This design was run with a modified .lib file in place of the original IHP SG13G2 PDK's. Gate delays, capacitances and power were changed (see the excerpt below), so these are not the results of the original IHP SG13G2. The PDK's .lef, .gds and wire RC files are unchanged.

<file path="config.mk">
export PLATFORM = ihp-sg13g2
export DESIGN_NAME = alu_seq
export DESIGN_NICKNAME = d
export VERILOG_FILES = /design/src/rtl/alu_seq_pkg.sv /design/src/rtl/gfx_regfile.sv /design/src/rtl/alu_seq.sv
export SDC_FILE = /design/constraint.sdc
export NUM_CORES = 1
export LEC_CHECK = 0
export ABC_CLOCK_PERIOD_IN_PS = 2150
export BUFFER_PORTS_ARGS = -buffer_cell sg13g2_buf_4
export CORE_ASPECT_RATIO = 0.9
export CORE_MARGIN = 22
export CORE_UTILIZATION = 46
export CTS_CLUSTER_DIAMETER = 80
export DETAILED_ROUTE_END_ITERATION = 10
export GPL_TIMING_DRIVEN = 0
export LIB_FILES = /design/modified/sg13g2_stdcell_typ_1p20V_25C.lib
export PLACE_DENSITY_LB_ADDON = 0.3
export REMOVE_ABC_BUFFERS = 1
export SYNTH_ARGS = -nofsm -noshare
export SYNTH_HDL_FRONTEND = slang
export SYNTH_HIERARCHICAL = 1
export SYNTH_SLANG_ARGS = --single-unit
</file>
<file path="constraint.sdc">
create_clock -name clk -period 2.15 [get_ports clk]
set_input_delay 0.43 -clock clk [delete_from_list [all_inputs] [get_ports clk]]
set_output_delay 0.43 -clock clk [all_outputs]
set_load 0.03 [all_outputs]
</file>
<file path="src/rtl/alu_seq_pkg.sv">
// Shared types and constants for the graphics ALU sequencer.
// Instruction layout, flag indices and FSM states live here.
package alu_seq_pkg;

    localparam int DW      = 8;
    localparam int NREG    = 4;
    localparam int RAW     = 2;
    localparam int INSTR_W = 19;

    localparam int IN_N_HI  = 18;
    localparam int IN_N_LO  = 16;
    localparam int IN_RD_HI = 15;
    localparam int IN_RD_LO = 14;
    localparam int IN_RA_HI = 13;
    localparam int IN_RA_LO = 12;
    localparam int IN_RB_HI = 11;
    localparam int IN_RB_LO = 10;
    localparam int IN_UIMM  = 9;
    localparam int IN_COND  = 8;
    localparam int IN_IM_HI = 7;
    localparam int IN_IM_LO = 0;

    localparam int CC_N = 3;
    localparam int CC_Z = 2;
    localparam int CC_C = 1;
    localparam int CC_V = 0;

    typedef enum logic [1:0] {
        S_IDLE,
        S_ISSUE,
        S_WAIT,
        S_RESP
    } state_e;

    // Field order mirrors the bit positions above, MSB first.
    typedef struct packed {
        logic [2:0]    n;
        logic [RAW-1:0] rd;
        logic [RAW-1:0] ra;
        logic [RAW-1:0] rb;
        logic          use_imm;
        logic          cond;
        logic [DW-1:0] imm;
    } instr_t;

endpackage

</file>
<file path="src/rtl/gfx_regfile.sv">
// 4x8 register file: one write port, two combinational read ports.
// All registers clear on asynchronous active-low reset.
module gfx_regfile
    import alu_seq_pkg::*;
(
    input  logic           clk,
    input  logic           rst_n,
    input  logic           we_i,
    input  logic [RAW-1:0] waddr_i,
    input  logic [DW-1:0]  wdata_i,
    input  logic [RAW-1:0] raddr_a_i,
    output logic [DW-1:0]  rdata_a_o,
    input  logic [RAW-1:0] raddr_b_i,
    output logic [DW-1:0]  rdata_b_o
);

    logic [DW-1:0] regs_q [NREG];

    always_ff @(posedge clk or negedge rst_n) begin
        if (!rst_n) begin
            for (int i = 0; i < NREG; i++) begin
                regs_q[i] <= '0;
            end
        end else if (we_i) begin
            regs_q[waddr_i] <= wdata_i;
        end
    end

    assign rdata_a_o = regs_q[raddr_a_i];
    assign rdata_b_o = regs_q[raddr_b_i];

endmodule

</file>
<file path="src/rtl/alu_seq.sv">
// Single-issue sequencer driving the graphics ALU a/b/n -> r/cc port.
// Accepts one instruction, waits ALU_LAT cycles, writes back, responds.
module alu_seq
    import alu_seq_pkg::*;
#(
    parameter int ALU_LAT = 1
) (
    input  logic               clk,
    input  logic               rst_n,
    input  logic               instr_valid,
    output logic               instr_ready,
    input  logic [INSTR_W-1:0] instr,
    output logic [DW-1:0]      alu_a,
    output logic [DW-1:0]      alu_b,
    output logic [2:0]         alu_n,
    input  logic [DW-1:0]      alu_r,
    input  logic [3:0]         alu_cc,
    output logic               res_valid,
    input  logic               res_ready,
    output logic [DW-1:0]      res_data,
    output logic [3:0]         res_cc,
    output logic [RAW-1:0]     res_rd,
    output logic               res_skip
);

    localparam logic [2:0] LAT_M1 = 3'(ALU_LAT - 1);

    state_e         state_q, state_d;
    logic [2:0]     cnt_q, cnt_d;
    logic           up_q;
    logic [DW-1:0]  a_q, a_d;
    logic [DW-1:0]  b_q, b_d;
    logic [2:0]     n_q, n_d;
    logic [RAW-1:0] rd_q, rd_d;
    logic           cond_q, cond_d;
    logic [3:0]     cc_q, cc_d;
    logic [DW-1:0]  rdat_q, rdat_d;
    logic [3:0]     rcc_q, rcc_d;
    logic           skip_q, skip_d;

    instr_t         in_s;
    logic [DW-1:0]  rf_a;
    logic [DW-1:0]  rf_b;
    logic           accept;
    logic           last;
    logic           squash;
    logic           we;

    assign in_s   = instr_t'(instr);
    assign accept = instr_valid && instr_ready;
    assign last   = (state_q == S_WAIT) && (cnt_q == 3'd0);
    assign squash = cond_q && cc_q[CC_Z];
    assign we     = last && !squash;

    gfx_regfile u_rf (
        .clk       (clk),
        .rst_n     (rst_n),
        .we_i      (we),
        .waddr_i   (rd_q),
        .wdata_i   (alu_r),
        .raddr_a_i (in_s.ra),
        .rdata_a_o (rf_a),
        .raddr_b_i (in_s.rb),
        .rdata_b_o (rf_b)
    );

    // up_q keeps ready low while reset is held and for no longer.
    always_ff @(posedge clk or negedge rst_n) begin
        if (!rst_n) begin
            state_q <= S_IDLE;
            cnt_q   <= '0;
            up_q    <= 1'b0;
            a_q     <= '0;
            b_q     <= '0;
            n_q     <= '0;
            rd_q    <= '0;
            cond_q  <= 1'b0;
            cc_q    <= '0;
            rdat_q  <= '0;
            rcc_q   <= '0;
            skip_q  <= 1'b0;
        end else begin
            state_q <= state_d;
            cnt_q   <= cnt_d;
            up_q    <= 1'b1;
            a_q     <= a_d;
            b_q     <= b_d;
            n_q     <= n_d;
            rd_q    <= rd_d;
            cond_q  <= cond_d;
            cc_q    <= cc_d;
            rdat_q  <= rdat_d;
            rcc_q   <= rcc_d;
            skip_q  <= skip_d;
        end
    end

    always_comb begin
        state_d = state_q;
        cnt_d   = cnt_q;
        a_d     = a_q;
        b_d     = b_q;
        n_d     = n_q;
        rd_d    = rd_q;
        cond_d  = cond_q;
        cc_d    = cc_q;
        rdat_d  = rdat_q;
        rcc_d   = rcc_q;
        skip_d  = skip_q;
        unique case (state_q)
            S_IDLE: begin
                if (accept) begin
                    a_d     = rf_a;
                    b_d     = in_s.use_imm ? in_s.imm : rf_b;
                    n_d     = in_s.n;
                    rd_d    = in_s.rd;
                    cond_d  = in_s.cond;
                    state_d = S_ISSUE;
                end
            end
            S_ISSUE: begin
                cnt_d   = LAT_M1;
                state_d = S_WAIT;
            end
            S_WAIT: begin
                if (cnt_q == 3'd0) begin
                    if (squash) begin
                        rdat_d = '0;
                        rcc_d  = cc_q;
                        skip_d = 1'b1;
                    end else begin
                        cc_d   = alu_cc;
                        rdat_d = alu_r;
                        rcc_d  = alu_cc;
                        skip_d = 1'b0;
                    end
                    state_d = S_RESP;
                end else begin
                    cnt_d = cnt_q - 3'd1;
                end
            end
            S_RESP: begin
                if (res_ready) begin
                    state_d = S_IDLE;
                end
            end
            default: state_d = S_IDLE;
        endcase
    end

    assign instr_ready = up_q && (state_q == S_IDLE);
    assign res_valid   = (state_q == S_RESP);
    assign alu_a       = a_q;
    assign alu_b       = b_q;
    assign alu_n       = n_q;
    assign res_data    = rdat_q;
    assign res_cc      = rcc_q;
    assign res_rd      = rd_q;
    assign res_skip    = skip_q;

endmodule

</file>
<file path="ihp-sg13g2_excerpts/config.mk">
# Some lines of ihp-sg13g2/config.mk
# The design's config.mk overrides what is set with ?=.
export DONT_USE_CELLS += \
sg13g2_lgcp_1 \
sg13g2_sighold \
sg13g2_slgcp_1 \
sg13g2_dfrbp_2
export MIN_ROUTING_LAYER    ?= Metal2
export MAX_ROUTING_LAYER    ?= Metal5
</file>
<file path="ihp-sg13g2_excerpts/tech.lef">
# Some lines of ihp-sg13g2/lef/sg13g2_tech.lef
LAYER Metal2
  TYPE ROUTING ;
  DIRECTION VERTICAL ;
  PITCH 0.48 ;
  WIDTH 0.20 ;
END Metal2
LAYER Metal3
  TYPE ROUTING ;
  DIRECTION HORIZONTAL ;
  PITCH 0.42 ;
  WIDTH 0.20 ;
END Metal3
LAYER Metal4
  TYPE ROUTING ;
  DIRECTION VERTICAL ;
  PITCH 0.48 ;
  WIDTH 0.20 ;
END Metal4
LAYER Metal5
  TYPE ROUTING ;
  DIRECTION HORIZONTAL ;
  PITCH 0.42 ;
  WIDTH 0.20 ;
END Metal5
# Some lines of ihp-sg13g2/lef/sg13g2_stdcell.lef
SITE CoreSite
  CLASS CORE ;
  SIZE 0.48 BY 3.78 ;
END CoreSite
</file>
<file path="ihp-sg13g2_excerpts/setRC.tcl">
# Some lines of ihp-sg13g2/setRC.tcl
# Resistance in kohm and capacitance in pF, per um of wire. Final timing uses extracted values instead.
set_layer_rc -layer Metal2 -resistance 2.53519E-03 -capacitance 1.69121E-04
set_layer_rc -layer Metal3 -resistance 1.54329E-03 -capacitance 1.82832E-04
set_layer_rc -layer Metal4 -resistance 6.31424E-04 -capacitance 1.66454E-04
set_layer_rc -layer Metal5 -resistance 6.84051E-04 -capacitance 8.57431E-05
set_wire_rc -signal -resistance 2.07259E-03 -capacitance 1.73072E-04
set_wire_rc -clock -resistance 2.48603E-03 -capacitance 1.44812E-04
</file>
<file path="ihp-sg13g2_excerpts/modified/cells.lib">
/* Modified .lib (not the original IHP SG13G2 values) */
/* An excerpt, not the whole library; the values are the modified ones that the flow read. Cells:
   for some kinds of gate, the type with the most instances after synthesis of run 1. Some cells of
   the worst setup path after synthesis of run 1 are included. Some of that path's arcs have their
   delay table, with only the index points near the path's slews and loads. Where several tables fit
   an arc's edges, the slowest sets its delay; tables that set no delay on this path are left out.
   Further tables are examples, with their first few index points only. Everything else is left out.
   */
/* /design/modified/sg13g2_stdcell_typ_1p20V_25C.lib (modified) */
library (sg13g2_stdcell_typ_1p20V_25C) {
  delay_model : table_lookup;
  capacitive_load_unit (1,pf);
  leakage_power_unit : "1pW";
  time_unit : "1ns";
  voltage_unit : "1V";
  input_threshold_pct_fall : 50;
  input_threshold_pct_rise : 50;
  nom_voltage : 1.2;
  output_threshold_pct_fall : 50;
  output_threshold_pct_rise : 50;
  slew_lower_threshold_pct_fall : 20;
  slew_lower_threshold_pct_rise : 20;
  slew_upper_threshold_pct_fall : 80;
  slew_upper_threshold_pct_rise : 80;
  power_lut_template (POWER_7x7ds1) {
    variable_1 : input_transition_time;
    variable_2 : total_output_net_capacitance;
  }
  lu_table_template (TIMING_DELAY_7x7ds1) {
    variable_1 : input_net_transition;
    variable_2 : total_output_net_capacitance;
  }
  power_lut_template (passive_POWER_7x1ds1) {
    variable_1 : input_transition_time;
  }
  cell (sg13g2_a21oi_1) {
    area : 9.072;
    cell_leakage_power : 112.187;
    pin (Y) {
      direction : "output";
      function : "!((A1*A2)+B1)";
      max_capacitance : 0.3;
      timing () {
        related_pin : "A1";
        timing_sense : negative_unate;
        timing_type : combinational;
        cell_rise (TIMING_DELAY_7x7ds1) {
          index_1 ("0.0186, 0.0966, 0.174");
          index_2 ("0.001, 0.0234");
          values ( \
            "0.0666125, 0.253758", \
            "0.10316, 0.29985", \
            "0.123166, 0.338602" \
          );
        }
      }
    }
    pin (A1) {
      direction : "input";
      capacitance : 0.00337559;
    }
    pin (A2) {
      direction : "input";
      capacitance : 0.00341543;
    }
    pin (B1) {
      direction : "input";
      capacitance : 0.00322368;
    }
  }
  cell (sg13g2_and2_1) {
    area : 9.072;
    cell_leakage_power : 96.327;
    pin (X) {
      direction : "output";
      function : "(A*B)";
      max_capacitance : 0.3;
      timing () {
        related_pin : "A";
        timing_sense : positive_unate;
        timing_type : combinational;
        cell_rise (TIMING_DELAY_7x7ds1) {
          index_1 ("0.0186, 0.0966, 0.174");
          index_2 ("0.001, 0.0234");
          values ( \
            "0.0576788, 0.117521", \
            "0.0856839, 0.146373", \
            "0.104062, 0.16547" \
          );
        }
      }
      internal_power () {
        related_pin : "B";
        rise_power (POWER_7x7ds1) {
          index_1 ("0.0186, 0.0966");
          index_2 ("0.001, 0.0234");
          values ( \
            "0.0103302, 0.0108622", \
            "0.0100043, 0.0104805" \
          );
        }
      }
    }
    pin (A) {
      direction : "input";
      capacitance : 0.00289852;
    }
    pin (B) {
      direction : "input";
      capacitance : 0.00289118;
    }
  }
  cell (sg13g2_buf_4) {
    area : 14.5152;
    cell_leakage_power : 333.98;
    pin (X) {
      direction : "output";
      function : "A";
      max_capacitance : 1.2;
    }
    pin (A) {
      direction : "input";
      capacitance : 0.00318385;
    }
  }
  cell (sg13g2_buf_8) {
    area : 23.5872;
    pin (X) {
      direction : "output";
      function : "A";
      max_capacitance : 2.4;
      timing () {
        related_pin : "A";
        timing_sense : positive_unate;
        timing_type : combinational;
        cell_rise (TIMING_DELAY_7x7ds1) {
          index_1 ("0.0186, 0.0966, 0.174, 0.3294");
          index_2 ("0.001, 0.1872");
          values ( \
            "0.0648097, 0.149305", \
            "0.108667, 0.194526", \
            "0.1372, 0.225337", \
            "0.178459, 0.271773" \
          );
        }
      }
    }
    pin (A) {
      direction : "input";
      capacitance : 0.00736657;
    }
  }
  cell (sg13g2_dfrbpq_1) {
    area : 48.9888;
    cell_leakage_power : 290.994;
    pin (Q) {
      direction : "output";
      function : "IQ";
      max_capacitance : 0.3;
      timing () {
        related_pin : "CLK";
        timing_sense : non_unate;
        timing_type : rising_edge;
        cell_rise (TIMING_DELAY_7x7ds1) {
          index_1 ("0.0186, 0.0966");
          index_2 ("0.001, 0.0234");
          values ( \
            "0.135991, 0.192754", \
            "0.168678, 0.225941" \
          );
        }
      }
    }
    pin (CLK) {
      direction : "input";
      capacitance : 0.00288047;
      internal_power () {
        rise_power (passive_POWER_7x1ds1) {
          index_1 ("0.0186, 0.0966, 0.174");
          values ( \
            "0.0101631, 0.00980766, 0.00983195" \
          );
        }
      }
    }
    pin (D) {
      direction : "input";
      capacitance : 0.0014764;
    }
    pin (RESET_B) {
      direction : "input";
      capacitance : 0.00529013;
    }
    ff (IQ,IQN) {
      clear : "RESET_B'";
      clocked_on : "CLK";
      next_state : "D";
    }
  }
  cell (sg13g2_inv_1) {
    area : 5.4432;
    cell_leakage_power : 29.6115;
    pin (Y) {
      direction : "output";
      function : "!(A)";
      max_capacitance : 0.3;
    }
    pin (A) {
      direction : "input";
      capacitance : 0.00260938;
    }
  }
  cell (sg13g2_inv_2) {
    area : 7.2576;
    pin (Y) {
      direction : "output";
      function : "!(A)";
      max_capacitance : 0.6;
      timing () {
        related_pin : "A";
        timing_sense : negative_unate;
        timing_type : combinational;
        cell_fall (TIMING_DELAY_7x7ds1) {
          index_1 ("0.0186, 0.0966, 0.174, 0.3294");
          index_2 ("0.001, 0.0468");
          values ( \
            "0.0205903, 0.0852836", \
            "0.0407195, 0.139526", \
            "0.051125, 0.179916", \
            "0.06418, 0.240232" \
          );
        }
      }
    }
    pin (A) {
      direction : "input";
      capacitance : 0.00516414;
    }
  }
  cell (sg13g2_mux2_1) {
    area : 18.144;
    cell_leakage_power : 123.169;
    pin (X) {
      direction : "output";
      function : "(!S*A0)+(S*A1)";
      max_capacitance : 0.3;
      timing () {
        related_pin : "S";
        timing_sense : negative_unate;
        timing_type : combinational;
        when : "(A0 * !A1)";
        cell_fall (TIMING_DELAY_7x7ds1) {
          index_1 ("0.0186, 0.0966");
          index_2 ("0.001, 0.0234");
          values ( \
            "0.11643, 0.171935", \
            "0.144473, 0.199917" \
          );
        }
      }
      internal_power () {
        related_pin : "S";
        rise_power (POWER_7x7ds1) {
          index_1 ("0.0186, 0.0966, 0.174");
          index_2 ("0.001, 0.0234");
          values ( \
            "0.0118906, 0.0123892", \
            "0.0117709, 0.0122442", \
            "0.01173, 0.0121106" \
          );
        }
      }
    }
    pin (A0) {
      direction : "input";
      capacitance : 0.00241908;
    }
    pin (A1) {
      direction : "input";
      capacitance : 0.00250961;
    }
    pin (S) {
      direction : "input";
      capacitance : 0.00439377;
    }
  }
  cell (sg13g2_nand3_1) {
    area : 9.072;
    cell_leakage_power : 54.0546;
    pin (Y) {
      direction : "output";
      function : "!(A*B*C)";
      max_capacitance : 0.3;
    }
    pin (A) {
      direction : "input";
      capacitance : 0.00339813;
    }
    pin (B) {
      direction : "input";
      capacitance : 0.0035512;
    }
    pin (C) {
      direction : "input";
      capacitance : 0.00351542;
    }
  }
  cell (sg13g2_nand4_1) {
    area : 10.8864;
    pin (Y) {
      direction : "output";
      function : "!(A*B*C*D)";
      max_capacitance : 0.3;
      timing () {
        related_pin : "C";
        timing_sense : negative_unate;
        timing_type : combinational;
        cell_fall (TIMING_DELAY_7x7ds1) {
          index_1 ("0.0186, 0.0966, 0.174");
          index_2 ("0.001, 0.0234");
          values ( \
            "0.110866, 0.35996", \
            "0.146776, 0.401943", \
            "0.171868, 0.438438" \
          );
        }
      }
    }
    pin (A) {
      direction : "input";
      capacitance : 0.00338782;
    }
    pin (B) {
      direction : "input";
      capacitance : 0.0035522;
    }
    pin (C) {
      direction : "input";
      capacitance : 0.0035743;
    }
    pin (D) {
      direction : "input";
      capacitance : 0.00353922;
    }
  }
  cell (sg13g2_nor2b_2) {
    area : 12.7008;
    pin (Y) {
      direction : "output";
      function : "!(A+!B_N)";
      max_capacitance : 0.6;
      timing () {
        related_pin : "B_N";
        timing_sense : positive_unate;
        timing_type : combinational;
        cell_rise (TIMING_DELAY_7x7ds1) {
          index_1 ("0.0186, 0.0966");
          index_2 ("0.001, 0.0468");
          values ( \
            "0.0856275, 0.23324", \
            "0.127077, 0.274818" \
          );
        }
      }
    }
    pin (A) {
      direction : "input";
      capacitance : 0.0044806;
    }
    pin (B_N) {
      direction : "input";
      capacitance : 0.00211757;
    }
  }
  cell (sg13g2_nor3_2) {
    area : 16.3296;
    cell_leakage_power : 98.4263;
    pin (Y) {
      direction : "output";
      function : "!(A+B+C)";
      max_capacitance : 0.6;
      timing () {
        related_pin : "A";
        timing_sense : negative_unate;
        timing_type : combinational;
        cell_rise (TIMING_DELAY_7x7ds1) {
          index_1 ("0.0186, 0.0966, 0.174");
          index_2 ("0.001, 0.0468");
          values ( \
            "0.0761042, 0.299219", \
            "0.103431, 0.329039", \
            "0.119655, 0.352733" \
          );
        }
      }
    }
    pin (A) {
      direction : "input";
      capacitance : 0.00455016;
    }
    pin (B) {
      direction : "input";
      capacitance : 0.00454392;
    }
    pin (C) {
      direction : "input";
      capacitance : 0.00440176;
    }
  }
  cell (sg13g2_o21ai_1) {
    area : 9.072;
    cell_leakage_power : 67.1192;
    pin (Y) {
      direction : "output";
      function : "!((A1+A2)*B1)";
      max_capacitance : 0.3;
      timing () {
        related_pin : "A1";
        timing_sense : negative_unate;
        timing_type : combinational;
        cell_rise (TIMING_DELAY_7x7ds1) {
          index_1 ("0.0186, 0.0966");
          index_2 ("0.001, 0.0234, 0.039");
          values ( \
            "0.0614942, 0.205737, 0.304505", \
            "0.0877204, 0.235549, 0.334578" \
          );
        }
      }
    }
    pin (A1) {
      direction : "input";
      capacitance : 0.00374242;
    }
    pin (A2) {
      direction : "input";
      capacitance : 0.00370807;
    }
    pin (B1) {
      direction : "input";
      capacitance : 0.00356269;
    }
  }
  cell (sg13g2_tiehi) {
    area : 7.2576;
    cell_leakage_power : 29.033;
    pin (L_HI) {
      direction : "output";
      function : "1";
    }
  }
}
</file>
# results with the modified .lib
# Cells and area after synthesis of run 1, for the excerpt's cell types
# synth_cells_by_type
cell_type,n,total_area_um2
mux2_1,74,1342.7
dfrbpq_1,73,3576.2
and2_1,12,108.9
buf_4,6,87.1
nand3_1,5,45.4
buf_8,4,94.3
o21ai_1,4,36.3
inv_1,4,21.8
nor3_2,2,32.7
a21oi_1,2,18.1
nor2b_2,1,12.7
nand4_1,1,10.9
inv_2,1,7.3
tiehi,1,7.3
other types (14),35,792.9
all cells,225,6194.3

# Cell delays on the worst setup path before layout of run 1
# Ideal clock, no wire load.
# synth_path_start
kind,reg-to-reg
launch_clk_at_ns,0.0000
# synth_path_arcs
cell_type,arc,edge_in_out,in_slew_ns,load_cap_pF,cell_delay_ns,out_arrival_ns
dfrbpq_1,CLK to Q,rise to rise,0.0000,0.0075,0.1446,0.1446
buf_8,A to X,rise to rise,0.0366,0.0223,0.0846,0.2292
nor2b_2,B_N to Y,rise to rise,0.0295,0.0174,0.1444,0.3736
nand4_1,C to Y,rise to fall,0.0980,0.0156,0.3139,0.6875
inv_1,A to Y,fall to rise,0.2890,0.0121,0.1530,0.8405
inv_2,A to Y,rise to fall,0.1254,0.0092,0.0643,0.9048
nor3_2,A to Y,fall to rise,0.0450,0.0075,0.1171,1.0219
buf_8,A to X,rise to rise,0.1082,0.0355,0.1289,1.1508
mux2_1,S to X,rise to fall,0.0404,0.0015,0.1255,1.2763
# synth_capture
arrival_ns,1.2763
t_required_ns,2.0457
slack_ns,0.7694

# results with the modified .lib
==> reports/results.txt, run 1 <==
Worst Setup End Kind = flop
Top Ports = 71
min cycle time layout = 1.704 ns
final setup fails = 0
via count = 2070
global-route wire length before repair = 17550 microns
core box area = 12900 sq um
worst slack, placed = -0.1337 ns
largest net degree at the start of global routing = 17
worst hold path class = in -> reg
flops & latches, synth = 73
hold buffers post-CTS = 0
main flop type after synthesis = dfrbpq_1
sw power = 0.001342 W
count leader, synth = mux2_1
Max Fclk = 587.0 MHz
sw frac = 0.2157
CP Data Required Time = 2.43 ns
status = complete, but fails checks
worst path cell trace = nand2_2 > buf_1 > nand4_1 > inv_1 > inv_2 > nor3_2 > mux2_1
layout cell share with drive strength beyond 1 = 0.3200
Area contributors post-synth = dfrbpq_1 58%, mux2_1 22%, mux4_1 9.8%
worst skew pair latency = 0.38 ns
Top delay family on crit path = simple AND/OR/NAND/NOR gates
post-synthesis cell type count = 28
initial antenna violation count = 0
Worst Tran Pin Value = 0.4235 ns
Comb power frac = 0.332
Tcrit/Tclk final = 0.7924
Die ar. = 25630 sq um
Fin. Hold Viols = 0
min setup slack post-route = 0.4464 ns
post-cts sizing count = 0
Max-Cap Viols = 0
Final Non-Filler Cells = 325
Starting DRT DRC Count = 133
die height = 154.1 microns
Die X-Extent = 166.3 microns
Post-synth top cells = 74 x mux2_1, 73 x dfrbpq_1, 16 x mux4_1
gpl congestion = 0.5307
Site Rows = 28
cell area after synthesis = 6194 sq um
clock share of power = 0.225
H-tree lvl count = 4
tap cells = 0
synthesized instance count = 225
gr usage total = 0.06321
Antenna diodes = 0
pins over their fanout limit = 1
Flop pwr share = 0.443
Critical Path AT = 1.98 ns
Setup TNS Final = 0 ns
Syn Area/Cell = 27.53 sq um
violated checks = fanout limit
Rel. slew slack = 0.8311
RSZ-0062 raised after global routing = no
post-synth top area share = 0.5773
Setup CP Type = reg -> reg
Port Buf Inserts = 70
Final Util = 0.5921
CTS root buffer = buf_4
iteration count of the initial detailed-routing pass = 4
clock tree buffer depth = 2
post-DR vias/cell = 6.369
Starting Density = 0.4800
Max Clock Skew = 0.004514 ns
Int Pwr = 0.004881 W
global route overflow = 0
Area Growth Syn to Fin = 23.35%
CTS tree = done
Routed WL per cell = 34.98 microns
Synth area leader = dfrbpq_1
nets@finish = 355
register area share after synthesis = 0.5773
Worst setup SP type = flop
post-DP HPWL = 8353 microns
Buffers & Inverters on Critical Path = 3
# DRC = 0
vias in the first global route = 2412
Reg clk slew, reported paths = 0.04 ns
Slew Limit Fails = 0
Max IR drop VDD = 0.008472 V
Slowest-stage cell, CP = nor3_2
CTS buffer count = 17
Placed Cells incl. Taps = 297
yosys warns = 4
Total Wirelength = 11370 microns
fill count = 612
Num Clock Sinks = 73
final antenna-violating net count = 0
P per Cell Area = 814.4 nW/um^2
crit path max fanout = 8
Max stage delay on crit path = 0.37 ns
Leak Pwr = 221.5 nW
-- state kept, by name (all words and copies together) (netlist names) --
register     count
alu_a            8
alu_b            8
alu_n            3
cnt_q            3
cond_q           1
res_cc           4
res_data         8
res_rd           2
res_skip         1
state_q          2
u_rf/regs_q     32
up_q             1
-- layout make-up --
type                       instances  area, sq um  share of cell area
sequential                        73         3576              0.4681
tie                                1        7.258           0.0009499
timing repair buffer              91         1174              0.1536
inverter                           6        39.92            0.005224
clock buffer                      24        493.5             0.06459
multi-input combinational        130         2350              0.3075
-- metrics by stage --
step | cell area, sq um | power [W] | hold slack, ns
floorplan | 5973 | 0.004009 | 0.2596
global placement | 6989 | 0.004833 | 0.2631
detailed placement | 7112 | 0.004861 | 0.2643
CTS | 7633 | 0.006275 | 0.2182
global route | 7640 | 0.006482 | 0.2021
finish | 7640 | 0.006223 | 0.2289
-- what timing repair did --
| item | 4_1_cts | 5_1_grt |
|---|---|---|
| pin swaps | 2 | 1 |
| setup endpoints to repair | 16 | 16 |
| endpoints found under the hold margin | 0 | 0 |
| setup buffers | 3 | 1 |
-- worst paths after layout --
check                            start  depth (start not counted)  slack (ns)              end
max                          res_cc[2]                          7        0.45   u_rf/regs_q[8]
min                          instr[14]                          2        0.23        res_rd[0]
max reg2reg                  res_cc[2]                          7        0.45   u_rf/regs_q[8]
min reg2reg                res_data[2]                          1        0.27      res_data[2]
max in group asynchronous        rst_n                          4        0.95      res_data[7]
min in group asynchronous        rst_n                          2        0.38  u_rf/regs_q[12]
-- cell usage in the layout, fill, tap and decap left out, drive strengths merged --
master / Yosys / final
tiehi: 1 / 1
nor2b: 1 / 1
nand2b: 3 / 3
nand2: 2 / 2
mux2: 74 / 74
and4: 1 / 1
a22oi: 1 / 1
inv: 6 / 6
mux4: 16 / 16
o21ai: 4 / 4
nand3b: 1 / 1
nor3: 2 / 2
and2: 12 / 12
nor2: 3 / 3
buf: 15 / 115
nor4: 1 / 1
nand4: 1 / 1
nand3: 5 / 5
a21oi: 2 / 2
dfrbpq: 73 / 73
a21o: 1 / 1
-- cells by family after synthesis --
kind of cell	after synthesis	share of synthesized area
flip-flops	73	0.5773
AND/OR/NAND/NOR	32	0.05155
other	1	0.001172
AO/OA/AOI/OAI	8	0.01259
multiplexers	90	0.3152
buffers and inverters	21	0.04218
-- power groups by stage --
stage | Sequential [W] | Clock, W | Combinational (W)
3_5_place_dp | 0.00278 | 0 | 0.00208
3_3_place_gp | 0.00276 | 0 | 0.00207
6_report | 0.00276 | 0.00140 | 0.00207
2_1_floorplan | 0.00298 | 0 | 0.00103
4_1_cts | 0.00276 | 0.00141 | 0.00210
5_1_grt | 0.00282 | 0.00147 | 0.00219
-- layer usage --
metal | vias to the layer above | wire length, microns | track usage
Metal1 | 1093 | - | -
Metal2 | 971 | 5715 | 0.1453
Metal3 | 6 | 5602 | 0.1102
Metal4 | 0 | 50 | 0.001421
Metal5 | - | 0 | 0
No activity file was read; power rests on OpenSTA's default activity.
==> inputs of run 2 (changes only) <==
--- a/config.mk
+++ b/config.mk
@@ -5,7 +5,7 @@
 export SDC_FILE = /design/constraint.sdc
 export NUM_CORES = 1
 export LEC_CHECK = 0
-export ABC_CLOCK_PERIOD_IN_PS = 2150
+export ABC_CLOCK_PERIOD_IN_PS = 1460
 export BUFFER_PORTS_ARGS = -buffer_cell sg13g2_buf_4
 export CORE_ASPECT_RATIO = 0.9
 export CORE_MARGIN = 22
==> constraint.sdc (replaced) <==
create_clock -name clk -period 1.46 [get_ports clk]
set_input_delay 0.292 -clock clk [delete_from_list [all_inputs] [get_ports clk]]
set_output_delay 0.292 -clock clk [all_outputs]
set_load 0.03 [all_outputs]
# results with the modified .lib
==> run 2 against run 1 <==
Compared with the run above:
- the run still ends with fanout limit unresolved
- first-iteration DRC count fell by 5.3%
- worst setup slack got worse by 0.35 ns
- die area did not move
- critical path type unchanged
- largest cell class unchanged
==> reports/results.txt, run 2 (synthesis gave the netlist of run 1 again) <==
status = complete, but fails checks
violated checks = fanout limit
Max Clock Skew = 0.004029 ns (-0.0004854 ns)
CTS buffer count = 17 (unchanged)
Setup TNS Final = 0 ns (unchanged)
Area Growth Syn to Fin = 24.63%
DR WL Metal4 = 46 microns (-8.0%)
Slew Limit Fails = 0 (unchanged)
# DRC = 0 (unchanged)
Leak Pwr = 220.0 nW (-0.68%)
Fin. Hold Viols = 0 (unchanged)
Worst Tran Pin Value = 0.3975 ns (-0.02598 ns)
placed inst area = 7112 sq um (unchanged)
CP Data Required Time = 1.74 ns (-0.69 ns)
pins over their fanout limit = 1 (unchanged)
Critical Path AT = 1.64 ns (-0.34 ns)
CTS tree = done
initial antenna violation count = 0 (unchanged)
Worst Setup End Kind = flop
global route overflow = 0 (unchanged)
die height = 154.1 microns (unchanged)
min cycle time layout = 1.362 ns (-0.3416 ns)
Hold Path Depth = 2 (unchanged)
fill count = 613 (+0.16%)
H-tree lvl count = 4 (unchanged)
hold buffers post-CTS = 0 (unchanged)
iteration count of the initial detailed-routing pass = 4 (unchanged)
post-DP HPWL = 8353 microns (unchanged)
Die X-Extent = 166.3 microns (unchanged)
total power = 0.009245 W (+49%)
gpl congestion = 0.5307 (unchanged)
Biggest register = u_rf/regs_q
layout cell share with drive strength beyond 1 = 0.3323 (+0.01233)
most frequent cells in the layout = 80 x buf_4, 74 x mux2_1, 73 x dfrbpq_1
worst skew pair latency = 0.38 ns (about the same)
via count = 2094 (+1.2%)
Starting Density = 0.4800 (unchanged)
post-DR vias/cell = 6.326 (-0.67%)
RSZ-0062 raised after global routing = no
Top Ports = 71 (unchanged)
P per Cell Area = 1198 nW/um^2 (+47%)
Die ar. = 25630 sq um (unchanged)
clock tree buffer depth = 2 (unchanged)
Tcrit/Tclk final = 0.9328 (+0.1405)
Port Buf Inserts = 70 (unchanged)
largest net degree at the start of global routing = 17 (unchanged)
worst hold path class = in -> reg
Metal2 wire length = 5726 microns (+0.19%)
Antenna diodes = 0 (unchanged)
global-route wire length before repair = 17650 microns (+0.54%)
crit path max fanout = 8 (unchanged)
most common cell after layout, fill and taps aside = buf_4
vias in the first global route = 2442 (+1.2%)
Num Clock Sinks = 73 (unchanged)
Site Rows = 28 (unchanged)
Rel. slew slack = 0.8415 (+0.01036)
post-route cell area = 7720 sq um (+1.0%)
Worst setup SP type = flop
Reg clk slew, reported paths = 0.04 ns (about the same)
Max Fclk = 734.2 MHz (+25%)
worst reg2reg setup slack = 0.1 ns (-0.35 ns)
core box area = 12900 sq um (unchanged)
Max IR drop VDD = 0.01239 V (+46%)
max reg flops = 32 (unchanged)
Routed WL per cell = 34.56 microns (-1.2%)
gr usage total = 0.06344 (+0.0002300)
Max-Cap Viols = 0 (unchanged)
Metal3 WL = 5665 microns (+1.1%)
Setup CP Type = reg -> reg
Worst Reg-to-Reg Cells = 7 (unchanged)
tap cells = 0 (unchanged)
nets@finish = 361 (+1.7%)
final setup fails = 0 (unchanged)
final antenna-violating net count = 0 (unchanged)
CTS root buffer = buf_4
Starting DRT DRC Count = 126 (-5.3%)
Total Wirelength = 11440 microns (+0.64%)
-- run 2: cell types whose count changed in the layout (fill, tap and decap cells not counted), sizes merged --
cell and change:
buf +6
-- run 2: per-layer routing --
metal	up-vias	part of all wire	global-route usage
Metal5	-	0.00026	0
Metal4	2	0.0040	0.001421
Metal3	10	0.50	0.1097
Metal2	979	0.50	0.1470
Metal1	1103	-	-
-- run 2: path summary, 6_finish.rpt --
check | start | to
hold / removal | instr[17] | alu_n[1]
max in group asynchronous | rst_n | u_rf/regs_q[14]
setup reg to reg | state_q[1] | u_rf/regs_q[8]
setup / recovery | state_q[1] | u_rf/regs_q[8]
min in group asynchronous | rst_n | u_rf/regs_q[12]
hold reg to reg | res_data[2] | res_data[2]
-- run 2: metrics by stage --
| stage | cells | hold slack, ns | setup slack, ns | utilization |
|---|---|---|---|---|
| after floorplan | 210 | 0.2596 | -0.1459 | - |
| after global placement | 280 | 0.2631 | -0.8700 | 0.5416 |
| after detailed placement | 297 | 0.2643 | -0.8237 | 0.5512 |
| after CTS | 329 | 0.08021 | 0.01273 | 0.5952 |
| after global routing | 331 | 0.06411 | 0.003112 | 0.5983 |
| final | 331 | 0.09206 | 0.09804 | 0.5983 |
-- run 2: where the power goes --
group / internal (W) / switching [W] / total (W)
Combinational: 0.00206 / 0.00106 / 0.00312
Clock: 0.00152 / 0.000543 / 0.00206
Sequential: 0.00367 / 0.000391 / 0.00406
Total: 0.00725 / 0.00199 / 0.00925
-- run 2: final cells by class --
cell class	instances	area, sq um	area share
tie cells	1	7.258	0.0009401
repair buffers	97	1252	0.1622
clock buffers	24	493.5	0.06392
flip-flops and latches	73	3576	0.4632
inverters	6	41.73	0.005405
multi-input cells	130	2350	0.3043
-- run 2: worst max-delay path: stages, from the launching register on --
cell and delay, ns:
dfrbpq_1 0.22, nor2b_2 0.21, nand4_1 0.24, inv_2 0.10, inv_2 0.06, nor3_2 0.11
buf_4 0.17, mux2_1 0.14
-- run 2: what timing repair did --
item | 4_1_cts | 5_1_grt
pin swaps | 5 | 2
gates cloned | 0 | 0
setup buffers | 8 | 2
gates resized for setup | 2 | 6
endpoints found under the setup margin | 32 | 48
hold endpoints to repair | 0 | 0
